$ cat config.mk
export PLATFORM = asap7
export DESIGN_NAME = load_store_unit
export DESIGN_NICKNAME = d
export VERILOG_FILES = /design/src/rtl/load_store_unit.sv
export SDC_FILE = /design/constraint.sdc
export NUM_CORES = 1
export LEC_CHECK = 0
export ABC_CLOCK_PERIOD_IN_PS = 395
export BUFFER_PORTS_ARGS = -buffer_cell BUFx2_ASAP7_75t_R
export CORE_MARGIN = 1
export CORE_UTILIZATION = 50
export CORNER = TC
export DETAILED_ROUTE_END_ITERATION = 10
export PLACE_DENSITY = 0.73
export SLEW_MARGIN = 20
export SYNTH_ARGS = -nofsm -noshare
export SYNTH_HDL_FRONTEND = slang
export SYNTH_SLANG_ARGS = --single-unit
$ cat constraint.sdc
# times in ps, capacitances in fF
create_clock -name CLK -period 395 [get_ports CLK]
set_input_delay 98.75 -clock CLK [delete_from_list [all_inputs] [get_ports CLK]]
set_output_delay 98.75 -clock CLK [all_outputs]
set_load 5 [all_outputs]
$ cat src/rtl/load_store_unit.sv
// Load/store sequencer between the execute stage and a word-addressed data memory.
// Loads always read whole words; misaligned stores become ascending byte writes.
module load_store_unit #(
  parameter int ADDR_W           = 32,
  parameter bit ALLOW_MISALIGNED = 1'b1
) (
  input  logic              CLK,
  input  logic              RESET_N,
  input  logic              REQ_VALID,
  output logic              REQ_READY,
  input  logic              REQ_WE,
  input  logic [2:0]        REQ_FUNC3,
  input  logic [ADDR_W-1:0] REQ_ADDR,
  input  logic [31:0]       REQ_WDATA,
  output logic              RSP_VALID,
  output logic [31:0]       RSP_DATA,
  output logic              RSP_ERR,
  output logic              M_RD,
  output logic              M_WRT,
  output logic [2:0]        M_FUNC3,
  output logic [ADDR_W-1:0] M_ADDR,
  output logic [31:0]       M_WDATA,
  input  logic [31:0]       M_RDATA,
  output logic [2:0]        dbg_state
);

  // Handshake: a request transfers on a rising edge where REQ_VALID && REQ_READY;
  // REQ_READY is high only in IDLE. RSP_VALID is a single-cycle pulse, no back-pressure.
  typedef enum logic [2:0] {S_IDLE, S_LD0, S_LD1, S_ST, S_RESP} state_t;

  state_t             state;
  logic [2:0]         f3;
  logic [1:0]         off;
  logic [1:0]         cnt;
  logic [1:0]         last;
  logic [31:0]        wdata;
  logic [31:0]        lo;
  logic               req_illegal;
  logic               req_misal;
  logic               req_err;
  logic               req_sw_aligned;
  logic [1:0]         req_last;
  logic [1:0]         next_k;
  logic [ADDR_W-1:0]  req_base;

  assign REQ_READY = (state == S_IDLE);
  assign dbg_state = state;

  function automatic logic [31:0] load_result(input logic [63:0] dw, input logic [1:0] sh_off,
                                              input logic [2:0] fn);
    logic [31:0] sh;
    sh = 32'(dw >> {sh_off, 3'b000});
    case (fn)
      3'b000:  load_result = {{24{sh[7]}}, sh[7:0]};
      3'b001:  load_result = {{16{sh[15]}}, sh[15:0]};
      3'b100:  load_result = {24'd0, sh[7:0]};
      3'b101:  load_result = {16'd0, sh[15:0]};
      default: load_result = sh;
    endcase
  endfunction

  always_comb begin
    req_illegal = REQ_WE ? !(REQ_FUNC3 == 3'b000 || REQ_FUNC3 == 3'b001 || REQ_FUNC3 == 3'b010)
                         : (REQ_FUNC3 == 3'b011 || REQ_FUNC3[2:1] == 2'b11);
    req_misal = (REQ_FUNC3[1:0] == 2'b01 && REQ_ADDR[0]) ||
                (REQ_FUNC3[1:0] == 2'b10 && REQ_ADDR[1:0] != 2'b00);
    req_err        = req_illegal || (req_misal && !ALLOW_MISALIGNED);
    req_sw_aligned = (REQ_FUNC3 == 3'b010) && (REQ_ADDR[1:0] == 2'b00);
    req_base       = {REQ_ADDR[ADDR_W-1:2], 2'b00};
    next_k         = cnt + 2'd1;
    case (REQ_FUNC3[1:0])
      2'b00:   req_last = 2'd0;
      2'b01:   req_last = 2'd1;
      default: req_last = 2'd3;
    endcase
  end

  always_ff @(posedge CLK or negedge RESET_N) begin
    if (!RESET_N) begin
      state     <= S_IDLE;
      f3        <= 3'd0;
      off       <= 2'd0;
      cnt       <= 2'd0;
      last      <= 2'd0;
      wdata     <= 32'd0;
      lo        <= 32'd0;
      RSP_VALID <= 1'b0;
      RSP_DATA  <= 32'd0;
      RSP_ERR   <= 1'b0;
      M_RD      <= 1'b0;
      M_WRT     <= 1'b0;
      M_FUNC3   <= 3'd0;
      M_ADDR    <= '0;
      M_WDATA   <= 32'd0;
    end else begin
      case (state)
        S_IDLE: begin
          if (REQ_VALID) begin
            f3    <= REQ_FUNC3;
            off   <= REQ_ADDR[1:0];
            wdata <= REQ_WDATA;
            last  <= req_last;
            cnt   <= 2'd0;
            if (req_err) begin
              state     <= S_RESP;
              RSP_VALID <= 1'b1;
              RSP_ERR   <= 1'b1;
              RSP_DATA  <= 32'd0;
            end else if (!REQ_WE) begin
              state   <= S_LD0;
              M_RD    <= 1'b1;
              M_FUNC3 <= 3'b010;
              M_ADDR  <= req_base;
            end else if (req_sw_aligned) begin
              state   <= S_ST;
              M_WRT   <= 1'b1;
              M_FUNC3 <= 3'b010;
              M_ADDR  <= req_base;
              M_WDATA <= REQ_WDATA;
              last    <= 2'd0;
            end else begin
              state   <= S_ST;
              M_WRT   <= 1'b1;
              M_FUNC3 <= 3'b000;
              M_ADDR  <= REQ_ADDR;
              M_WDATA <= {24'd0, REQ_WDATA[7:0]};
            end
          end
        end
        S_LD0: begin
          lo <= M_RDATA;
          // The access spills into the next word when offset + size exceeds 4 bytes.
          if ({1'b0, off} + {1'b0, last} > 3'd3) begin
            state  <= S_LD1;
            M_ADDR <= M_ADDR + ADDR_W'(4);
          end else begin
            state     <= S_RESP;
            M_RD      <= 1'b0;
            M_FUNC3   <= 3'd0;
            M_ADDR    <= '0;
            RSP_VALID <= 1'b1;
            RSP_DATA  <= load_result({32'd0, M_RDATA}, off, f3);
          end
        end
        S_LD1: begin
          state     <= S_RESP;
          M_RD      <= 1'b0;
          M_FUNC3   <= 3'd0;
          M_ADDR    <= '0;
          RSP_VALID <= 1'b1;
          RSP_DATA  <= load_result({M_RDATA, lo}, off, f3);
        end
        S_ST: begin
          if (cnt == last) begin
            state     <= S_RESP;
            M_WRT     <= 1'b0;
            M_FUNC3   <= 3'd0;
            M_ADDR    <= '0;
            M_WDATA   <= 32'd0;
            RSP_VALID <= 1'b1;
            RSP_DATA  <= 32'd0;
          end else begin
            cnt     <= next_k;
            M_ADDR  <= M_ADDR + ADDR_W'(1);
            M_WDATA <= {24'd0, wdata[{next_k, 3'b000} +: 8]};
          end
        end
        S_RESP: begin
          state     <= S_IDLE;
          RSP_VALID <= 1'b0;
          RSP_ERR   <= 1'b0;
          RSP_DATA  <= 32'd0;
        end
        default: state <= S_IDLE;
      endcase
    end
  end

endmodule

==> out/qor.csv, run 1 <==
stage,metric,value,unit
logic_synthesis,Seq cells post-synth,177,
detailed_routing,DRC viols,0,
clock_network,post-cts sizing count,0,
cells_and_area,Finished Core Util,0.5930,
logic_synthesis,top_reg_cell synth,DFFASRHQNx1,
clock_network,H-tree levels,4,
critical_path,WS Path Type,reg -> out,
global_routing,vias in the first global route,12655,
detailed_routing,DRT iter0 DRCs,416,
critical_path,CP max-delay cell,DFFASRHQNx1,
pwr,Power per Cell Area,18970,nW/um^2
critical_path,crit path DAT,285,ps
logic_synthesis,mapped cell area,172.3,um^2
logic_synthesis,Synth top cells by count,"AO21x1 (204), DFFASRHQNx1 (177), INVx1 (155), BUFx2 (96)",
logic_synthesis,Synth Warn #,1,
die,Die ar.,422.8,um^2
timing,final hold violations,0,
die,I/O pins,210,
die,core area,340.1,um^2
timing,period utilization,0.9713,
global_routing,Overall Global Routing Usage,0.1249,
detailed_routing,final wirelength,4436,um
critical_path,Required @ worst endpoint,296,ps
cells_and_area,fillcell total,1897,
clock_network,Clock Path Buffers,2,
timing,Setup-failing EPs final,0,
placed_design,RD Place Congestion,0.5964,
detailed_routing,drt pass-1 iters,4,
logic_synthesis,Syn Area/Cell,0.1289,um^2
logic_synthesis,"Seq/Total Area, Yosys",0.3895,
pwr,static leakage,142.6,nW
timing,Slew headroom,0.5091,
cells_and_area,Inserted Diodes,0,
logic_synthesis,Post-Syn Instances,1336,
clock_network,TritonCTS sink count,177,
timing,post-route setup TNS,0,ps
clock_network,Hold Buf Count CTS,0,
timing,fin. max-slew vios,0,
timing,worst slew pin tran,157.1,ps
clock_network,TritonCTS clock tree,built,
global_routing,largest net degree at the start of global routing,93,
critical_path,CP startpoint kind,register,
logic_synthesis,synth unique cells,43,
timing,RSZ-0062 raised after global routing,no,
timing,max frequency,2.606,GHz
critical_path,CP Max Fanout,9,
cells_and_area,share of layout cells above drive strength 1,0.3251,
die,num rows,68,
detailed_routing,drt wl/cell,2.415,um
placed_design,HPWL after DPL,3226,um
placed_design,IO buf count,207,
critical_path,cells along the critical path,"BUFx3, AND3x1, BUFx3, BUFx2",
cells_and_area,fin cells,1837,
critical_path,most frequent CP cell,BUFx3,
cells_and_area,nets@finish,1792,
logic_synthesis,async set-reset flop share out of synthesis,1.000,
timing,minimum clock period,383.7,ps
detailed_routing,Post-DRT Antenna Nets,0,
global_routing,grt ovf,0,
clock_network,Clock transition at path regs,19,ps
detailed_routing,Via density,7.793,
critical_path,Worst Setup End Kind,output port,
pwr,Max VDD drop,0.006109,V
logic_synthesis,largest cells by area after synthesis,"DFFASRHQNx1 (39%), AO21x1 (10%), NAND2x1 (4.1%)",
run_status,status,finished clean,
critical_path,max incr delay on CP,61,ps
min_path,worst min path class,in -> async,
die,Initial Utilization,0.5066,
clock_network,cts bufs inserted,17,
detailed_routing,routed vias,14316,
cells_and_area,P&R area growth vs syn,17.04,%
logic_synthesis,"area leader, netlist",DFFASRHQNx1,
die,Die Width,20.56,um
die,Die Y-Extent,20.56,um
logic_synthesis,post-synth top area share,0.3895,
flow_run,MaxCap Viol Count,0,
global_routing,wire length of the first global-routing pass,6812,um
placed_design,number of cells after detailed placement,1804,
logic_synthesis,cell with the most instances after synthesis,AO21x1,
timing,clk_skew,6.744,ps
clock_network,latest clock arrival within the worst-skew pair,89,ps
clock_network,CTS root buf,BUFx4,
## final timing paths
| kind | start | endpoint | slack [ps] | depth (start not counted) |
|---|---|---|---|---|
| max | dbg_state[0] | REQ_READY | 11 | 4 |
| min | RESET_N | M_ADDR[19] | 17 | 1 |
| max reg2reg | M_ADDR[3] | M_ADDR[31] | 31 | 6 |
| min reg2reg | RSP_DATA[21] | RSP_DATA[21] | 57 | 1 |
| max in group asynchronous | RESET_N | wdata[1] | 244 | 2 |
| min in group CLK | REQ_WDATA[4] | wdata[4] | 30 | 2 |
## metal layers
layer | up-vias | GRT usage | wire (um)
M1 | 5156 | - | -
M2 | 7822 | 0.2806 | 1482
M3 | 1184 | 0.2594 | 2247
M4 | 154 | 0.03925 | 575
M5 | 0 | 0.02970 | 131
M6 | 0 | 0 | 0
M7 | - | 0 | 0
## worst max-delay path, delay by kind of cell (launching register included)
kind	cells	cell delay, ps
buffers and inverters	3	91
DFF	1	61
and+or+nand+nor	1	42
## power by group
part	internal, mW	total, mW	switching (mW)
Combinational	1.04	2.34	1.30
Clock	0.209	0.422	0.213
Sequential	0.840	1.07	0.227
## cells in the final DEF, fill, tap and decap left out, types with 8 or more instances in the layout
| cell type | n |
|---|---|
| BUFx2 | 209 |
| AO21x1 | 204 |
| DFFASRHQNx1 | 177 |
| TIEHIx1 | 177 |
| INVx1 | 155 |
| NAND2x1 | 81 |
| NOR2x1 | 81 |
| AND2x2 | 80 |
| OA21x2 | 69 |
| AND3x1 | 62 |
| OR3x1 | 46 |
| BUFx3 | 45 |
| OA211x2 | 42 |
| OR2x2 | 32 |
| OR4x1 | 24 |
| AO22x1 | 24 |
| AO221x1 | 22 |
| AOI21x1 | 21 |
| AO32x1 | 21 |
| BUFx10 | 18 |
| OA31x2 | 17 |
| OAI21x1 | 14 |
| AOI22x1 | 11 |
| BUFx6f | 9 |
| OA22x2 | 8 |
## area by class of cell
type                            instances  area [um^2]  area share
Tap cell                              136        3.966     0.01967
Clock buffer                           21        3.791     0.01880
Sequential cell                       177        67.10      0.3328
Inverter                              156        6.838     0.03391
Clock inverter                         10        1.181    0.005857
Multi-Input combinational cell        896        90.35      0.4481
Tie cell                              179        7.829     0.03883
Timing Repair Buffer                  262        20.59      0.1021
## registers in the layout, indices dropped and copies added, names as in the netlist, 2 cells and up
| register | count |
|---|---|
| off | 2 |
| lo | 32 |
| f3 | 3 |
| RSP_DATA | 32 |
| last | 2 |
| M_ADDR | 32 |
| cnt | 2 |
| wdata | 32 |
| M_WDATA | 32 |
| dbg_state | 3 |
## cell families (layout without fill, tap and decap cells)
| group | Yosys count | after routing | synth area share |
|---|---|---|---|
| flip-flops | 177 | 177 | 0.3895 |
| AND/OR/NAND/NOR | 425 | 425 | 0.2213 |
| buffers and inverters | 261 | 449 | 0.08556 |
| AO/OA/AOI/OAI | 465 | 465 | 0.2974 |
| XOR/XNOR | 6 | 6 | 0.005755 |
| other | 2 | 179 | 0.0005078 |
## metrics by stage
stage | power (mW) | instance area [um^2] | hold slack (ps) | worst slack (ps)
6_report | 3.825 | 201.6 | 16.53 | 11.32
5_1_grt | 3.949 | 201.6 | 11.53 | 0.7739
4_1_cts | 3.814 | 201.6 | 20.71 | 10.90
3_5_place_dp | 3.389 | 196.5 | 57.44 | 24.64
3_3_place_gp | 3.367 | 196.5 | 57.25 | 29.73
2_1_floorplan | 2.997 | 180.0 | 55.24 | 55.85
## timing repair
| action | in CTS | in global routing |
|---|---|---|
| setup endpoints to repair | 1 | 0 |
| hold endpoints to repair | 0 | 0 |
| setup buffers | 2 | 0 |
No activity file was read; power rests on OpenSTA's default activity.
==> run 2, diff against run 1 <==
--- a/config.mk
+++ b/config.mk
@@ -12,6 +12,7 @@
 export CORNER = TC
 export DETAILED_ROUTE_END_ITERATION = 10
 export PLACE_DENSITY = 0.73
+export SETUP_SLACK_MARGIN = 20.0
 export SLEW_MARGIN = 20
 export SYNTH_ARGS = -nofsm -noshare
 export SYNTH_HDL_FRONTEND = slang
==> out/qor.csv, run 2 (same netlist as run 1, synthesis figures left out) <==
stage,metric,value,unit,change
run_status,status,finished clean,,unchanged
die,num rows,68,,unchanged
global_routing,grt ovf,0,,unchanged
placed_design,DP Area,196.5,um^2,unchanged
critical_path,CP startpoint kind,register,,unchanged
critical_path,crit path DAT,271,ps,was 285 ps
cells_and_area,final instance area,201.8,um^2,was 201.6 um^2
pwr,Max VDD drop,0.006101,V,was 0.006109 V
detailed_routing,DRC viols,0,,unchanged
clock_network,latest clock arrival within the worst-skew pair,89,ps,about the same
timing,Slew headroom,0.5016,,was 0.5091
die,Die Width,20.56,um,unchanged
cells_and_area,"most common cell after layout, fill and taps aside",BUFx2,,unchanged
detailed_routing,drt wl/cell,2.408,um,was 2.415 um
clock_network,TritonCTS sink count,177,,unchanged
clock_network,Clock transition at path regs,18,ps,was 19 ps
detailed_routing,M3 routed WL,2236,um,was 2247 um
die,Die Y-Extent,20.56,um,unchanged
clock_network,cts bufs inserted,17,,unchanged
clock_network,CTS root buf,BUFx4,,unchanged
detailed_routing,final wirelength,4426,um,was 4436 um
detailed_routing,drt pass-1 iters,4,,unchanged
timing,worst slew pin tran,159.5,ps,was 157.1 ps
timing,max frequency,2.708,GHz,was 2.606 GHz
clock_network,H-tree levels,4,,unchanged
die,Initial Utilization,0.5066,,unchanged
global_routing,Overall Global Routing Usage,0.1249,,about the same
critical_path,WS Path Type,reg -> out,,unchanged
global_routing,vias in the first global route,12658,,about the same
clock_network,Hold Buf Count CTS,0,,unchanged
detailed_routing,Post-DRT Antenna Nets,0,,unchanged
timing,Setup-failing EPs final,0,,unchanged
placed_design,HPWL after DPL,3226,um,unchanged
global_routing,wire length of the first global-routing pass,6814,um,was 6812 um
critical_path,CP Max Fanout,9,,unchanged
detailed_routing,Max Used Layer,M5,,unchanged
timing,period utilization,0.9348,,was 0.9713
global_routing,largest net degree at the start of global routing,93,,unchanged
flow_run,MaxCap Viol Count,0,,unchanged
die,core area,340.1,um^2,unchanged
placed_design,RD Place Congestion,0.5964,,unchanged
detailed_routing,Via density,7.801,,was 7.793
placed_design,IO buf count,207,,unchanged
timing,RSZ-0062 raised after global routing,yes,,was no
die,I/O pins,210,,unchanged
cells_and_area,"commonest non-fill, non-tap cells in the layout","BUFx2 (208), AO21x1 (204), DFFASRHQNx1 (177), TIEHIx1 (177), INVx1 (155)",,"was BUFx2 (209), AO21x1 (204), DFFASRHQNx1 (177), TIEHIx1 (177), INVx1 (155)"
detailed_routing,DRT iter0 DRCs,447,,was 416
min_path,worst min path class,in -> async,,unchanged
detailed_routing,routed vias,14338,,was 14.32k
cells_and_area,share of layout cells above drive strength 1,0.3261,,was 0.3251
clock_network,Clock Path Buffers,2,,unchanged
cells_and_area,P&R area growth vs syn,17.16,%,was 17.04%
timing,fin. max-slew vios,0,,unchanged
die,Die ar.,422.8,um^2,unchanged
pwr,Power per Cell Area,18970,nW/um^2,about the same
timing,minimum clock period,369.3,ps,was 383.7 ps
cells_and_area,Inserted Diodes,0,,unchanged
clock_network,TritonCTS clock tree,built,,unchanged
timing,final hold violations,0,,unchanged
critical_path,Required @ worst endpoint,296,ps,about the same
cells_and_area,fillcell total,1892,,was 1897
critical_path,Worst Setup End Kind,output port,,unchanged
pwr,static leakage,143.0,nW,was 142.6 nW
timing,clk_skew,6.131,ps,was 6.744 ps
detailed_routing,DRT M2 WL,1510,um,was 1482 um
cells_and_area,nets@finish,1793,,was 1792
timing,post-route setup TNS,0,ps,unchanged
pwr,Pwr Total,3.829,mW,was 3.825 mW
timing,hold_ws,16.52,ps,was 16.53 ps
detailed_routing,wire length on M4,547,um,was 575 um
run 2: cell types whose count changed in the layout (fill, tap and decap cells not counted):
cell    change
AND3x1      -1
AND3x2      +1
BUFx2       -1
BUFx4f      +1
BUFx6f      +1
run 2: through the flow:
stage,utilization,worst slack [ps],std cells
4_1_cts,0.5933,21.82,1838
5_1_grt,0.5936,16.66,1838
3_3_place_gp,0.5778,29.73,1804
2_1_floorplan,-,55.85,1513
3_5_place_dp,0.5778,24.64,1804
6_report,0.5936,25.75,1838
run 2: worst paths after layout:
kind	start	endpoint	slack [ps]	cells after the start
worst max-delay path	dbg_state[0]	REQ_READY	26	4
worst min-delay path	RESET_N	M_ADDR[19]	17	1
worst max register to register	M_ADDR[3]	M_ADDR[31]	30	6
worst min register to register	RSP_DATA[21]	RSP_DATA[21]	57	1
max in group asynchronous	RESET_N	M_ADDR[10]	246	2
min in group CLK	REQ_WDATA[4]	wdata[4]	30	2
run 2: per-layer routing:
layer  vias up  GRT usage
M7           -          0
M6           0          0
M4         163    0.03925
M1        5158          -
M3        1142     0.2597
M2        7875     0.2805
M5           0    0.02970
run 2: power breakdown:
| group | leakage (nW) | internal (mW) | switching (mW) |
|---|---|---|---|
| combinational | 107 | 1.04 | 1.30 |
| sequential | 29.7 | 0.840 | 0.225 |
| clock | 6.72 | 0.209 | 0.211 |
run 2: area by class of cell:
type | instances | area (um^2) | share of cell area
clock buffer | 21 | 3.791 | 0.01878
clock inverter | 10 | 1.181 | 0.005851
inverter | 156 | 6.838 | 0.03388
multi-input combinational | 896 | 90.37 | 0.4477
sequential | 177 | 67.10 | 0.3324
tap | 136 | 3.966 | 0.01965
tie | 179 | 7.829 | 0.03879
timing repair buffer | 263 | 20.78 | 0.1029
run 2: worst max-delay path: stages, from the launching register on:
cell and delay (ps):
DFFASRHQNx1 64, BUFx6f 25, AND3x2 37, BUFx3 28, BUFx3 26
run 2: timing repair:
item / in CTS / in global routing
setup endpoints to repair: 2 / 2
setup buffers: 3 / 0
endpoints found under the hold margin: 0 / 0
resized for setup: 2 / 2
